<file path="config.mk">
export PLATFORM = asap7
export DESIGN_NAME = complex_rotator
export DESIGN_NICKNAME = d
export VERILOG_FILES = /design/src/rtl/complex_pkg.sv /design/src/rtl/complex_pipe_stage.sv /design/src/rtl/complex_rotator.sv
export SDC_FILE = /design/constraint.sdc
export NUM_CORES = 1
export LEC_CHECK = 0
export ABC_CLOCK_PERIOD_IN_PS = 1560
export BUFFER_PORTS_ARGS = -buffer_cell BUFx4_ASAP7_75t_R
export CAP_MARGIN = 20
export CORE_UTILIZATION = 45
export CORNER = BC
export DETAILED_ROUTE_END_ITERATION = 10
export PLACE_DENSITY = 0.77
export REMOVE_ABC_BUFFERS = 1
export SYNTH_ARGS = -nofsm -noshare
export SYNTH_HDL_FRONTEND = slang
export SYNTH_SLANG_ARGS = --single-unit
</file>
<file path="constraint.sdc">
# times in ps, capacitances in fF
create_clock -name clk -period 1560 [get_ports clk]
set_clock_uncertainty 20 [all_clocks]
set_input_delay 234 -clock clk [delete_from_list [all_inputs] [get_ports clk]]
set_output_delay 234 -clock clk [all_outputs]
set_load 5 [all_outputs]
</file>
<file path="src/rtl/complex_pkg.sv">
// Shared definitions for the complex rotation datapath.
// Opcodes, sign-bit positions and the rotate/NaN helpers.
package complex_pkg;

    localparam logic [2:0] OP_PASS  = 3'd0;
    localparam logic [2:0] OP_CONJ  = 3'd1;
    localparam logic [2:0] OP_NEG   = 3'd2;
    localparam logic [2:0] OP_NCONJ = 3'd3;
    localparam logic [2:0] OP_J     = 3'd4;
    localparam logic [2:0] OP_NJ    = 3'd5;

    localparam int SIGN_RE = 63;
    localparam int SIGN_IM = 31;

    function automatic logic is_nan32(input logic [31:0] x);
        return (x[30:23] == 8'hFF) && (x[22:0] != 23'd0);
    endfunction

    // Raw sign flips and half swaps; payloads are never touched.
    function automatic logic [63:0] rotate(input logic [63:0] data,
                                           input logic [2:0]  op);
        logic [63:0] m_re;
        logic [63:0] m_im;
        logic [31:0] re;
        logic [31:0] im;
        logic [63:0] res;
        m_re = 64'd1 << SIGN_RE;
        m_im = 64'd1 << SIGN_IM;
        re   = data[63:32];
        im   = data[31:0];
        case (op)
            OP_PASS:  res = data;
            OP_CONJ:  res = data ^ m_im;
            OP_NEG:   res = data ^ m_re ^ m_im;
            OP_NCONJ: res = data ^ m_re;
            OP_J:     res = {im ^ m_im[31:0], re};
            OP_NJ:    res = {im, re ^ m_im[31:0]};
            default:  res = data;
        endcase
        return res;
    endfunction

endpackage

</file>
<file path="src/rtl/complex_pipe_stage.sv">
// One valid/ready register stage carrying a rotated word and its flags.
// Loads whenever the ready chain says this slot may advance.
module complex_pipe_stage
    import complex_pkg::*;
(
    input  logic        clk,
    input  logic        rst,
    input  logic        rdy_i,
    input  logic        up_valid_i,
    input  logic [63:0] up_data_i,
    input  logic        up_nan_i,
    input  logic        up_err_i,
    output logic        dn_valid_o,
    output logic [63:0] dn_data_o,
    output logic        dn_nan_o,
    output logic        dn_err_o
);

    logic        v_q;
    logic [63:0] data_q;
    logic        nan_q;
    logic        err_q;

    always_ff @(posedge clk or posedge rst) begin
        if (rst) begin
            v_q    <= 1'b0;
            data_q <= 64'd0;
            nan_q  <= 1'b0;
            err_q  <= 1'b0;
        end else if (rdy_i) begin
            v_q    <= up_valid_i;
            data_q <= up_data_i;
            nan_q  <= up_nan_i;
            err_q  <= up_err_i;
        end
    end

    assign dn_valid_o = v_q;
    assign dn_data_o  = data_q;
    assign dn_nan_o   = nan_q;
    assign dn_err_o   = err_q;

endmodule

</file>
<file path="src/rtl/complex_rotator.sv">
// Elastic pipelined complex rotator: transform into stage 0,
// then LATENCY-1 pure delay stages with a collapsing ready chain.
module complex_rotator
    import complex_pkg::*;
#(
    parameter int LATENCY = 4
) (
    input  logic        clk,
    input  logic        rst,
    input  logic        in_valid,
    output logic        in_ready,
    input  logic [63:0] in_data,
    input  logic [2:0]  in_op,
    output logic        out_valid,
    input  logic        out_ready,
    output logic [63:0] out_data,
    output logic        out_nan,
    output logic        out_err
);

    logic              v [LATENCY+1];
    logic [63:0]       d [LATENCY+1];
    logic              n [LATENCY+1];
    logic              e [LATENCY+1];
    logic [LATENCY:0]  rdy;
    logic [63:0]       rot;

    assign rot  = rotate(in_data, in_op);
    assign v[0] = in_valid;
    assign d[0] = rot;
    assign n[0] = is_nan32(rot[63:32]) || is_nan32(rot[31:0]);
    assign e[0] = in_op[2] & in_op[1];

    // Stage k may advance if it is empty or everything after it moves.
    always_comb begin
        rdy          = '0;
        rdy[LATENCY] = out_ready;
        for (int k = LATENCY - 1; k >= 0; k--) begin
            rdy[k] = !v[k+1] || rdy[k+1];
        end
    end

    for (genvar g = 0; g < LATENCY; g++) begin : g_stage
        complex_pipe_stage u_stage (
            .clk       (clk),
            .rst       (rst),
            .rdy_i     (rdy[g]),
            .up_valid_i(v[g]),
            .up_data_i (d[g]),
            .up_nan_i  (n[g]),
            .up_err_i  (e[g]),
            .dn_valid_o(v[g+1]),
            .dn_data_o (d[g+1]),
            .dn_nan_o  (n[g+1]),
            .dn_err_o  (e[g+1])
        );
    end

    assign in_ready  = rdy[0];
    assign out_valid = v[LATENCY];
    assign out_data  = d[LATENCY];
    assign out_nan   = n[LATENCY];
    assign out_err   = e[LATENCY];

endmodule

</file>
**Yosys cells after proc, flatten, opt, wreduce, memory -nomap -nowiden**

Cells that the tools add are included.

- Flip-flop bits (word level): 268
- Logic and storage cells: 40
- Bits of input ports: 71
- Output and inout port bits: 68

- Equal/unequal tests: 7
- Bitwise operators: 3
- Mux-type cells: 1
- Reductions and logical operators: 13

Operator list:

| kind | number |
|---|---|
| 64-bit one-hot mux with 5 select lines | 1 |
| 23-bit nonzero test | 2 |
| 8-bit equality test (second input constant) | 2 |
| 3-bit by 2-bit equality test with 1-bit output (second input constant) | 2 |
| 3-bit equality test (second input constant) | 2 |
| 1-bit logical OR | 5 |
| 1-bit zero test | 4 |
| 3-bit by 1-bit equality test with 1-bit output (second input constant) | 1 |
| 1-bit logical AND | 2 |
| 1-bit NOT | 2 |
| 1-bit bitwise AND | 1 |

**Logic depth before layout (Yosys ltp)**

Gate-level depths: netlist of the first run.

- Depth after elaboration: 5
- Depth in mapped cells: 8
- Depth with buffers taken out: 6

**By module**

Synthesis of the first run repeated with hierarchy kept, for this count alone.

- Cells, all modules: 1620
- Area, all modules: 202.604 um2

By module, submodules not included:

| module | cells each | instances | seq. area each (um2) | area each (um2) |
|---|---|---|---|---|
| complex_pipe_stage | 352 | 4 | 25.398 | 45.854 |
| complex_rotator | 212 | 1 | 0.000 | 19.187 |

**Worst setup path before layout of the first run**

OpenSTA, ideal clock, no wires.

- Path kind: input to output
- Start: input port out_ready
- End: output port in_ready
- Stages on the path: 6
- Arrival time: 351.4 ps
- Path buffers: 2
- Data required time: 1306.0 ps
- Path slack: 954.6 ps
- Path through: OR3x2 OR2x2 NOR2x2 INVx2 BUFx3 BUFx6f

- Longest elaborated chain between the ends: 4

Ends and longest elaborated chain:

| what | line | text |
|---|---|---|
| from (decl) | complex_rotator.sv:15 | `input logic out_ready,` |
| 1-bit logical OR (4 in series) | complex_rotator.sv:39 | `rdy[k] = !v[k+1] \|\| rdy[k+1];` |
| to (decl) | complex_rotator.sv:11 | `output logic in_ready,` |

No other way between the ends.

**Worst setup path after layout of the first run**

Same ends and word-level chain as after synthesis.

==> summary.md, run 1 <==
| Metric | Value |
|---|---|
| Syn Inst Count | 1220 |
| Fin crit period | 792 ps |
| CTS clock-pin slew for the worst setup and hold paths | approximately 12 ps |
| Seq pwr share | between 40% and 50% |
| Worst-case vdd ir drop | 916 µV |
| First-pass GRT wire length | roughly 5600 µm |
| CTS Buf Count | 30 |
| Switching Power | between 200 and 250 µW |
| Slew Viols, Final | 0 |
| HPWL Detailed | 2400 µm |
| Hold slack | about 15 ps |
| Synthesized area | 186 µm² |
| Post-route antenna net violation count | 0 |
| CP required | 1306 ps |
| Largest net degree at the start of global routing | 125 |
| Synth area leaders | DFFASRHQNx1, AOI21x1, AND2x2 |
| Hold_buf cts | 0 |
| Vias per cell | 6.88 |
| # rows | 75 |
| Clock Root Buffer | BUFx4 |
| Post-CTS Repair Setup Buffers | 0 |
| Number of synthesized register bits | 268 |
| I/O Buffers | 138 |
| Most frequent cell after synthesis | DFFASRHQNx1 |
| Top cell type's share of synthesized area | 54.6% |
| Status | finished, final reports clean |
| CTS tree | done |
| Rel. slew slack | 29.4% |
| Most used cell, CP | BUFx4 |
| First-pass DRT Iterations | 4 |
| Antenna cells | 0 |
| Setup TNS after final layout | 0 ps |
| Yosys top cell by area | DFFASRHQNx1 |
| Post_cts resized | 0 |
| M4 routed WL | between 300 and 400 µm |
| Internal Dissipation | 546 µW |
| # nets final | around 1600 |
| Leakage | 102 nW |
| Clock latency on the worst-skew pair | 77 ps |
| Share of cells above drive strength 1 | between 20% and 30% |
| Die area | around 500 µm² |
| RSZ-0062 raised after global routing | no |
| Maxcap violations | 0 |
| Final setup viols | 0 |
| Core footprint | 411 µm² |
| Slew @ Worst Pin | around 230 ps |
| Most used DFF post-synth | DFFASRHQNx1 |
| Chip Width | approximately 22 µm |
| Remaining DRCs | 0 |
| Starting density of the core | 45.2% |
| I/O pins | 139 |
| Worst path bufs/invs | 3 |
| GRT Residual Overflow | 0 |
| Hold Vio Cnt, Final | 0 |
| P&R area growth vs syn | 15.8% |
| Post-synthesis async set-or-reset flop share | 100% |
| Routed vias | around 12000 |
| Fraction of the yosys area taken by sequential cells | between 50% and 60% |
| Clock power frac | 28.8% |
| Die H | 22.3 µm |
| Routability cong. | ~0.54 |
| Yosys warnings | 1 |
| Commonest cells in the netlist | DFFASRHQNx1, AND2x2, BUFx2 |
| Part of the power in combinational logic | between 20 and 30% |
| Vias in the first global route | between 10000 and 15000 |
| CP max FO | 69 |
| Tcrit/Tclk final | 50.7% |
| CP delay by family, top | simple AND/OR/NAND/NOR gates |
| H-tree Lvls | 1 |
| Clock sink count | 268 |
| M3 wire len | ~1700 µm |
| Max stage delay cell, worst path | OR2x2 |
| Maximum root-to-sink buffer count | 3 |
| Cell Chain, Critical Path | BUFx4 -> OR3x2 -> OR2x2 -> NOR2x2 -> INVx3 -> BUFx4 |
| Post-Syn Area per Cell | 0.152 µm² |
| Cell area power density | 3670 nW/µm² |
| Distinct cells, synth | 31 |
| Post-DR wirelength/cell | 2.09 µm |
| Max Clock Freq | 1260 MHz |
| Max stage delay on crit path | roughly 79 ps |
| Switching Share | between 30% and 40% |
| 1st-iter DRT viols | between 200 and 300 |
| Arrival @ worst endpoint | 538 ps |
| CP Capture Type | output port |
| Kind of critical path | in2out |
| HP Class | reg2reg |
| Routed WL | 3540 µm |
| DRT M2 WL | 1260 µm |
| Crit start category | primary input |
| Total track usage | roughly 8.5% |
cells in the final DEF, fill, tap and decap left out:
cell type    netlist  routed
AND2x2           139     139
AND3x1            66      66
AND4x1             4       4
AND5x1             2       2
AO211x2            1       1
AO21x1           131     131
AO221x1            1       1
AO22x1             1       1
AOI21x1          130     130
BUFx12             0       5
BUFx16f            0       2
BUFx2            138       8
BUFx3              4       7
BUFx4              0     141
BUFx6f             2       1
BUFx8              0      36
DFFASRHQNx1      268     268
INVx1             74      72
INVx2              1       1
INVx3              0       3
NAND2x1           72      71
NAND2x2            0       1
NOR2x1            65      64
NOR2x2             1       2
OA211x2            4       4
OA21x2            75      75
OA22x2             2       2
OA31x2             1       1
OAI21x1            1       1
OR2x2              4       3
OR2x4              0       1
OR3x1              8       8
OR3x2              1       1
OR4x1             11      11
OR5x1              9       9
TIEHIx1            1     268
XNOR2x2            2       2
XOR2x2             1       1
metrics by stage:
stage,worst slack [ps],utilization (%),instance area [µm²],cells,power (mW)
2_1_floorplan,683,-,187,1343,0.519
3_3_place_gp,741,50.2,206,1639,0.565
3_5_place_dp,732,50.3,207,1640,0.568
4_1_cts,731,52.3,215,1693,0.794
5_1_grt,757,52.4,215,1694,0.815
6_report,768,52.4,215,1694,0.790
area by class of cell:
class | instances | area [µm²]
fill | 2093 | 196
timing repair buffer | 148 | 15.5
clock buffer | 52 | 8.35
sequential | 268 | 102
tap | 150 | 4.37
inverter | 75 | 3.35
multi-input combinational | 732 | 70.5
tie | 268 | 11.7
clock inverter | 1 | 0.0729
power by group through the flow:
stage               Combinational (mW)  Clock, mW  Sequential (mW)
finish                           0.219      0.228            0.344
global route                     0.230      0.238            0.347
CTS                              0.220      0.230            0.344
detailed placement               0.219          0            0.349
global placement                 0.217          0            0.348
floorplan                        0.169          0            0.350
routing by layer:
layer  GRT usage (%)  part of all wire (%)  up-vias
M5              3.52                   6.0        0
M2              19.6                    36     6570
M4              2.46                    10      141
M7                 0                     0        -
M1                 -                     -     4293
M6                 0                     0        0
M3              16.4                    48      648
worst register-to-register path: stages (launching register included):
cell and delay (ps):
DFFASRHQNx1 54, OR3x2 78, OR2x2 88, NOR2x2 31
INVx3 37, BUFx16f 36, BUFx3 75, AO221x1 59
cell families after synthesis:
group,count (synthesis),share of synthesized area [%]
AO/OA/AOI/OAI,347,19.3
XOR/XNOR,3,0.259
buffers and inverters,219,7.52
flip-flops,268,54.6
other,1,0.0235
AND/OR/NAND/NOR,382,18.3
sequential cells by signal, indices dropped and copies added, names as in the netlist:
signal                      flops
g_stage.u_stage.dn_data_o     256
g_stage.u_stage.dn_err_o        4
g_stage.u_stage.dn_valid_o      4
g_stage.u_stage.dn_nan_o        4
path summary, 6_finish.rpt:
kind,start,cells after the start,slack [ps],end
max reg2reg,g_stage[2].u_stage.dn_valid_o,7,1066,g_stage[0].u_stage.dn_nan_o
max,out_ready,6,768,in_ready
min in group asynchronous,rst,2,156,g_stage[3].u_stage.dn_data_o[20]
max in group asynchronous,rst,5,1154,g_stage[3].u_stage.dn_data_o[28]
min reg2reg,g_stage[0].u_stage.dn_data_o[12],1,15,g_stage[1].u_stage.dn_data_o[12]
min,g_stage[0].u_stage.dn_data_o[12],1,15,g_stage[1].u_stage.dn_data_o[12]
Power figures use the tool's default switching activity.
==> run 2: changes to the inputs <==
--- a/config.mk
+++ b/config.mk
@@ -5,13 +5,13 @@
 export SDC_FILE = /design/constraint.sdc
 export NUM_CORES = 1
 export LEC_CHECK = 0
-export ABC_CLOCK_PERIOD_IN_PS = 1560
+export ABC_CLOCK_PERIOD_IN_PS = 660
 export BUFFER_PORTS_ARGS = -buffer_cell BUFx4_ASAP7_75t_R
 export CAP_MARGIN = 20
 export CORE_UTILIZATION = 45
 export CORNER = BC
 export DETAILED_ROUTE_END_ITERATION = 10
-export PLACE_DENSITY = 0.77
+export PLACE_DENSITY = 0.8
 export REMOVE_ABC_BUFFERS = 1
 export SYNTH_ARGS = -nofsm -noshare
 export SYNTH_HDL_FRONTEND = slang
==> constraint.sdc (replaced) <==
# times in ps, capacitances in fF
create_clock -name clk -period 660 [get_ports clk]
set_clock_uncertainty 20 [all_clocks]
set_input_delay 99 -clock clk [delete_from_list [all_inputs] [get_ports clk]]
set_output_delay 99 -clock clk [all_outputs]
set_load 5 [all_outputs]
==> run 2 against run 1 <==
Effect of this change: the run now ends with slew limit unresolved; combinational power is 140% higher; sequential power grew 140%; power rose by 130%; clock power increased by 110%; non-clock buffer count shrank 2; clock-buffer cell count grew 1; cell count decreased by 0.12%; critical path depth rose by 1; global-route usage increased by 0.056 points; sequential cell count unchanged; sequential share of layout area increased by 0.30 points; critical path type is now reg2reg; highest routed layer unchanged.
==> summary.md, run 2 (synthesis results as in run 1) <==
| Metric | Value |
|---|---|
| Status | finished with violations |
| Failing checks | slew limit |
| Slew @ Worst Pin | 413 ps (+187 ps) |
| Reg2reg path depth | 7 (unchanged) |
| Reg2reg setup slack | 212 ps (-854 ps) |
| Post-DR wirelength/cell | 2.08 µm (-0.59%) |
| Arrival @ worst endpoint | 497 ps (-41 ps) |
| Routability cong. | 0.570 (+5.1%) |
| Cell area power density | 8490 nW/µm² (+130%) |
| Hold Vio Cnt, Final | 0 (unchanged) |
| Register area | 102 µm² (unchanged) |
| Post_cts resized | 0 (unchanged) |
| HP Class | reg2reg |
| Total track usage | 8.54% (+0.056 points) |
| Clock Root Buffer | BUFx4 |
| R2r startpoint | g_stage[2].u_stage.dn_valid_o |
| Clock latency on the worst-skew pair | 76 ps (about the same) |
| HPWL Detailed | 2410 µm (+0.62%) |
| Maximum root-to-sink buffer count | 3 (unchanged) |
| Max Clock Freq | 2230 MHz |
| Largest net degree at the start of global routing | 131 (+4.8%) |
| CTS tree | done |
| FF-to-FF End | g_stage[0].u_stage.dn_nan_o |
| GRT Residual Overflow | 0 (unchanged) |
| H-tree Lvls | 1 (unchanged) |
| Chip Width | 22.3 µm (unchanged) |
| Post-CTS Repair Setup Buffers | 0 (unchanged) |
| Dpl ws | 250 ps (-483 ps) |
| P&R area growth vs syn | 15.1% |
| Crit start category | flip-flop |
| CTS Buf Count | 30 (unchanged) |
| Crit path from | g_stage[2].u_stage.dn_valid_o |
| Remaining DRCs | 0 (unchanged) |
| Tcrit/Tclk final | 67.8% |
| Kind of critical path | reg2reg |
| Multi-input logic area | 70.6 µm² (about the same) |
| First-pass GRT wire length | 5640 µm (+0.57%) |
| Filler Cell Count | 2023 (-3.3%) |
| Area post-placement | 207 µm² (about the same) |
| CP endpoint | g_stage[0].u_stage.dn_nan_o |
| CP max FO | 130 (+88%) |
| Fin crit period | 448 ps |
| Clock sink count | 268 (unchanged) |
| Routed vias | 11500 (-1.3%) |
| # rows | 75 (unchanged) |
| I/O Buffers | 138 (unchanged) |
| Vias per cell | 6.80 (-1.2%) |
| Final WS setup | 212 ps (-556 ps) |
| Starting density of the core | 45.2% (unchanged) |
| Maxcap violations | 0 (unchanged) |
| Routed WL | 3510 µm (-0.71%) |
| Die area | 499 µm² (unchanged) |
| Antenna cells | 0 (unchanged) |
| Hold_buf cts | 0 (unchanged) |
| Die H | 22.3 µm (unchanged) |
| CTS clock-pin slew for the worst setup and hold paths | 12 ps (about the same) |
| Max FFs per register | 256 (unchanged) |
| Cell area after layout | 214 µm² (-0.63%) |
| Slew Viols, Final | 66 (+66) |
| Leakage | 100 nW (-1.6%) |
| Hold slack | 17.9 ps (+3.06 ps) |
| Setup TNS after final layout | 0 ps (unchanged) |
| 1st-iter DRT viols | 323 (+10%) |
| First-pass DRT Iterations | 4 (unchanged) |
| # nets final | 1592 (-0.13%) |
| Post-route antenna net violation count | 0 (unchanged) |
| Share of cells above drive strength 1 | 28.3% (about the same) |
| Vias in the first global route | 10800 (+0.51%) |
| RSZ-0062 raised after global routing | no |
| Core footprint | 411 µm² (unchanged) |
| Most frequent cells in the layout | DFFASRHQNx1, TIEHIx1, BUFx4 |
| Final setup viols | 0 (unchanged) |
| I/O pins | 139 (unchanged) |
| Rel. slew slack | -29.2% (-59 points) |
| Worst-case vdd ir drop | 2310 µV (+150%) |
| CP Capture Type | flip-flop |
| CP required | 709 ps (-597 ps) |
## run 2: layout make-up
type                       instances  share of cell area (%)
timing repair buffer             146                    7.01
tie                              268                    5.47
tap                              150                    2.04
clock buffer                      53                    3.49
inverter                          75                    1.57
multi-input combinational        732                    33.0
sequential                       268                    47.4
## run 2: power breakdown
| part | switching [mW] | internal (mW) | total (mW) |
|---|---|---|---|
| Combinational | 0.272 | 0.247 | 0.519 |
| Clock | 0.208 | 0.277 | 0.485 |
| Sequential | 0.0885 | 0.726 | 0.814 |
## run 2: worst max-delay path, stage by stage, from the launching register on
cell and delay (ps):
DFFASRHQNx1 53, OR3x2 30, OR2x2 63, NOR2x2 30, INVx3 9, BUFx6f 26
OA21x2 54, AO221x1 21
## run 2: metal layers
metal	wire length (µm)	GRT usage, %	vias up
M3	1600	15.7	651
M5	276	4.44	0
M2	1280	19.8	6395
M4	354	2.63	163
M1	-	-	4289
M6	0	0	0
M7	0	0	-
## run 2: worst min-delay path by stage
| stage | from | slack, ps | depth (start not counted) | to |
|---|---|---|---|---|
| global route | in_valid | 17 | 2 | g_stage[0].u_stage.dn_valid_o |
| finish | g_stage[0].u_stage.dn_data_o[4] | 18 | 1 | g_stage[1].u_stage.dn_data_o[4] |
| global placement | g_stage[0].u_stage.dn_data_o[31] | 20 | 1 | g_stage[0].u_stage.dn_data_o[31] |
| detailed placement | g_stage[0].u_stage.dn_data_o[31] | 20 | 1 | g_stage[0].u_stage.dn_data_o[31] |
| floorplan | g_stage[0].u_stage.dn_data_o[31] | 19 | 1 | g_stage[0].u_stage.dn_data_o[31] |
| CTS | g_stage[0].u_stage.dn_data_o[4] | 17 | 1 | g_stage[1].u_stage.dn_data_o[4] |
## run 2: per-stage QoR
step	util [%]	power, mW	instances
after floorplan	-	1.23	1343
after global placement	50.3	1.34	1639
after detailed placement	50.3	1.34	1639
after CTS	52.1	1.82	1692
after global routing	52.1	1.87	1692
final	52.1	1.82	1692
==> run 3: changes to the inputs <==
--- a/config.mk
+++ b/config.mk
@@ -5,13 +5,14 @@
 export SDC_FILE = /design/constraint.sdc
 export NUM_CORES = 1
 export LEC_CHECK = 0
-export ABC_CLOCK_PERIOD_IN_PS = 660
+export ABC_AREA = 1
+export ABC_CLOCK_PERIOD_IN_PS = 423
 export BUFFER_PORTS_ARGS = -buffer_cell BUFx4_ASAP7_75t_R
 export CAP_MARGIN = 20
 export CORE_UTILIZATION = 45
 export CORNER = BC
 export DETAILED_ROUTE_END_ITERATION = 10
-export PLACE_DENSITY = 0.8
+export PLACE_DENSITY = 0.77
 export REMOVE_ABC_BUFFERS = 1
 export SYNTH_ARGS = -nofsm -noshare
 export SYNTH_HDL_FRONTEND = slang
==> constraint.sdc (replaced) <==
# times in ps, capacitances in fF
create_clock -name clk -period 423 [get_ports clk]
set_clock_uncertainty 20 [all_clocks]
set_input_delay 63.45 -clock clk [delete_from_list [all_inputs] [get_ports clk]]
set_output_delay 63.45 -clock clk [all_outputs]
set_load 5 [all_outputs]
==> run 3 against run 2 <==
Effect of this change: clock-buffer cell count stayed put; critical path type is now reg2out; register-to-register slack worse by 130 ps; worst hold slack worse by 13 ps; the flow now finishes without violations; largest cell class unchanged; setup slack worse by 190 ps; synthesized cell count is 8.5% higher.
==> summary.md, run 3 <==
| Metric | Value |
|---|---|
| Status | finished, final reports clean |
| Final setup viols | 0 (unchanged) |
| RSZ-0062 raised after global routing | no |
| Part of the power in combinational logic | 29.7% (+1.2 points) |
| Synthesized area | 188 µm² (+1.2%) |
| Cell Chain, Critical Path | NOR2x2 -> INVx2 -> NOR2x1 -> INVx3 -> NOR2x2 -> INVx2 -> NOR2x2 -> INVx3 -> BUFx4 |
| Commonest non-fill, non-tap cell in the layout | NOR2x1 |
| Post_cts resized | 0 (unchanged) |
| CTS tree | done |
| Clock power frac | 27.7% (+1.0 points) |
| HP Class | in2reg |
| Slew @ Worst Pin | 300 ps (-113 ps) |
| Post-DR wirelength/cell | 1.89 µm (-9.2%) |
| First-pass DRT Iterations | 4 (unchanged) |
| Switching Power | 913 µW (+61%) |
| Top cell type's share of synthesized area | 53.9% (-0.67 points) |
| HPWL Detailed | 2470 µm (+2.5%) |
| # rows | 75 (unchanged) |
| Fraction of the yosys area taken by sequential cells | 53.9% (-0.67 points) |
| Share of cells above drive strength 1 | 18.5% (-9.8 points) |
| Routability cong. | 0.541 (-5.1%) |
| Kind of critical path | reg2out |
| I/O Buffers | 138 (unchanged) |
| CP required | 340 ps (-369 ps) |
| Starting density of the core | 45.6% (+0.32 points) |
| Max stage delay cell, worst path | INVx3 |
| Most frequent cells in the layout | NOR2x1, DFFASRHQNx1, TIEHIx1 |
| Worst-case vdd ir drop | 3730 µV (+61%) |
| # nets final | 1787 (+12%) |
| Yosys warnings | 1 (unchanged) |
| Max stage delay on crit path | 51 ps (-13 ps) |
| Total track usage | 8.52% (-0.022 points) |
| Routed WL | 3560 µm (+1.4%) |
| Post-route antenna net violation count | 0 (unchanged) |
| Hold_buf cts | 57 (+57) |
| Switching Share | 32.7% (+1.4 points) |
| Largest net degree at the start of global routing | 110 (-16%) |
| CTS Buf Count | 31 (+3.3%) |
| Distinct cells, synth | 24 (-23%) |
| Vias in the first global route | 11300 (+4.1%) |
| Remaining DRCs | 0 (unchanged) |
| Internal Dissipation | 1.88 mW (+50%) |
| CTS clock-pin slew for the worst setup and hold paths | 12 ps (about the same) |
| Most used DFF post-synth | DFFASRHQNx1 |
| Most frequent cell after synthesis | NOR2x1 |
| Syn Inst Count | 1324 (+8.5%) |
| Maxcap violations | 0 (unchanged) |
| Core footprint | 413 µm² (+0.53%) |
| Final Util | 54.1% (+2.0 points) |
| Hold wc startpoint | in_data[58] |
| Most used cell, CP | NOR2x2 |
| Max Clock Freq | roughly 2500 MHz |
| R2r startpoint | g_stage[3].u_stage.dn_valid_o |
| Crit start category | flip-flop |
| Number of synthesized register bits | 268 (unchanged) |
| Rel. slew slack | 6.26% (+35 points) |
| Hold slack | 5.02 ps (-12.9 ps) |
| Worst path bufs/invs | 5 (+3) |
| Post-Syn Area per Cell | 0.142 µm² (-6.7%) |
| I/O pins | 139 (unchanged) |
| Cell area power density | 12500 nW/µm² (+47%) |
| Routed vias | 12000 (+4.0%) |
| Commonest cells in the netlist | NOR2x1, DFFASRHQNx1, AO21x1 |
| Antenna cells | 0 (unchanged) |
| GRT Residual Overflow | 0 (unchanged) |
| Tcrit/Tclk final | a little over nine tenths |
| Max FFs per register | 256 (unchanged) |
| Clock sink count | 268 (unchanged) |
| Chip Width | 22.5 µm (+0.56%) |
| 1st-iter DRT viols | 401 (+24%) |
| Seq pwr share | 42.6% (-2.2 points) |
| Hold Vio Cnt, Final | 0 (unchanged) |
| Synth area leaders | DFFASRHQNx1, NOR2x1, AO21x1 |
| Leakage | 95.1 nW (-5.2%) |
| Yosys top cell by area | DFFASRHQNx1 |
| Die area | 504 µm² (+1.1%) |
| Fin crit period | 401 ps |
| Post-synthesis async set-or-reset flop share | 100% (unchanged) |
| CP delay by family, top | buffers and inverters |
| Vias per cell | 6.33 (-6.9%) |
| Die H | 22.5 µm (+0.56%) |
| P&R area growth vs syn | 18.8% |
| CP max FO | 28 (-78%) |
| Clock Root Buffer | BUFx4 |
| Clock latency on the worst-skew pair | 78 ps (+3 ps) |
| Arrival @ worst endpoint | 318 ps (-179 ps) |
| Slew Viols, Final | 0 (-100%) |
| First-pass GRT wire length | 5710 µm (+1.1%) |
| Post-CTS Repair Setup Buffers | 0 (unchanged) |
| Maximum root-to-sink buffer count | 3 (unchanged) |
| Crit path from | g_stage[3].u_stage.dn_valid_o |
| CP Capture Type | output port |
| H-tree Lvls | 1 (unchanged) |
-- run 3: changes by cell type in the layout (fill, tap and decap cells not counted), moves of 73 or more --
| cell | change |
|---|---|
| AOI21x1 | -111 |
| INVx1 | +93 |
| OA21x2 | -73 |
| AO21x1 | +136 |
| NOR2x1 | +233 |
| AND2x2 | -119 |
-- run 3: logic make-up after synthesis --
| group | count (synthesis) | share of synthesized area [%] |
|---|---|---|
| xor gates and xnor gates | 2 | 0.170 |
| buffers and inverters | 309 | 9.48 |
| AOI/OAI and AO/OA | 334 | 16.6 |
| DFF | 268 | 53.9 |
| other | 1 | 0.0232 |
| and+or+nand+nor | 410 | 19.8 |
-- run 3: power groups by stage --
stage               Combinational [mW]  Clock, mW  Sequential, mW
global route                     0.869      0.817            1.20
finish                           0.830      0.774            1.19
CTS                              0.825      0.784            1.19
global placement                 0.800          0            1.21
floorplan                        0.628          0            1.21
detailed placement               0.808          0            1.21
-- run 3: metrics by stage --
stage / setup TNS [ps] / power, mW / worst slack [ps] / std cells / area (µm²)
final: 0 / 2.79 / 21.9 / 1889 / 224
after global routing: 0 / 2.89 / 4.23 / 1889 / 224
after CTS: 0 / 2.80 / 17.9 / 1875 / 223
after detailed placement: 0 / 2.02 / 73.8 / 1762 / 211
after global placement: 0 / 2.01 / 73.7 / 1762 / 211
after floorplan: -107822 / 1.84 / -571 / 1453 / 190
-- run 3: worst paths after layout --
check / end / slack, ps / depth (start not counted)
max: in_ready / 22 / 9
max in group asynchronous: g_stage[3].u_stage.dn_data_o[18] / 263 / 5
min reg2reg: g_stage[3].u_stage.dn_valid_o / 16 / 1
max reg2reg: g_stage[1].u_stage.dn_data_o[60] / 80 / 9
min: g_stage[0].u_stage.dn_data_o[26] / 5 / 4
min in group asynchronous: g_stage[3].u_stage.dn_data_o[7] / 8 / 3
-- run 3: cell type report --
| class | count | area, µm² |
|---|---|---|
| clock buffers | 53 | 7.48 |
| clock inverters | 3 | 0.248 |
| fillers | 2092 | 190 |
| tie cells | 268 | 11.7 |
| inverters | 171 | 7.63 |
| well taps | 150 | 4.37 |
| repair buffers | 230 | 21.8 |
| flip-flops and latches | 268 | 102 |
| multi-input cells | 746 | 68.9 |
-- run 3: layer usage --
metal	GRT usage, %	vias to the layer above	wire length [µm]
M1	-	4558	-
M2	21.2	6614	1350
M3	16.6	688	1680
M4	2.48	96	417
M5	1.68	0	109
M6	0	0	0
M7	0	-	0
-- run 3: worst reg2reg max path: stages (launching register included) --
cell and delay (ps):
DFFASRHQNx1 48, NOR2x2 14, INVx2 9, NOR2x1 12, INVx3 10, NOR2x2 10, BUFx6f 24, BUFx3 147
NOR2x1 20, AO21x1 14
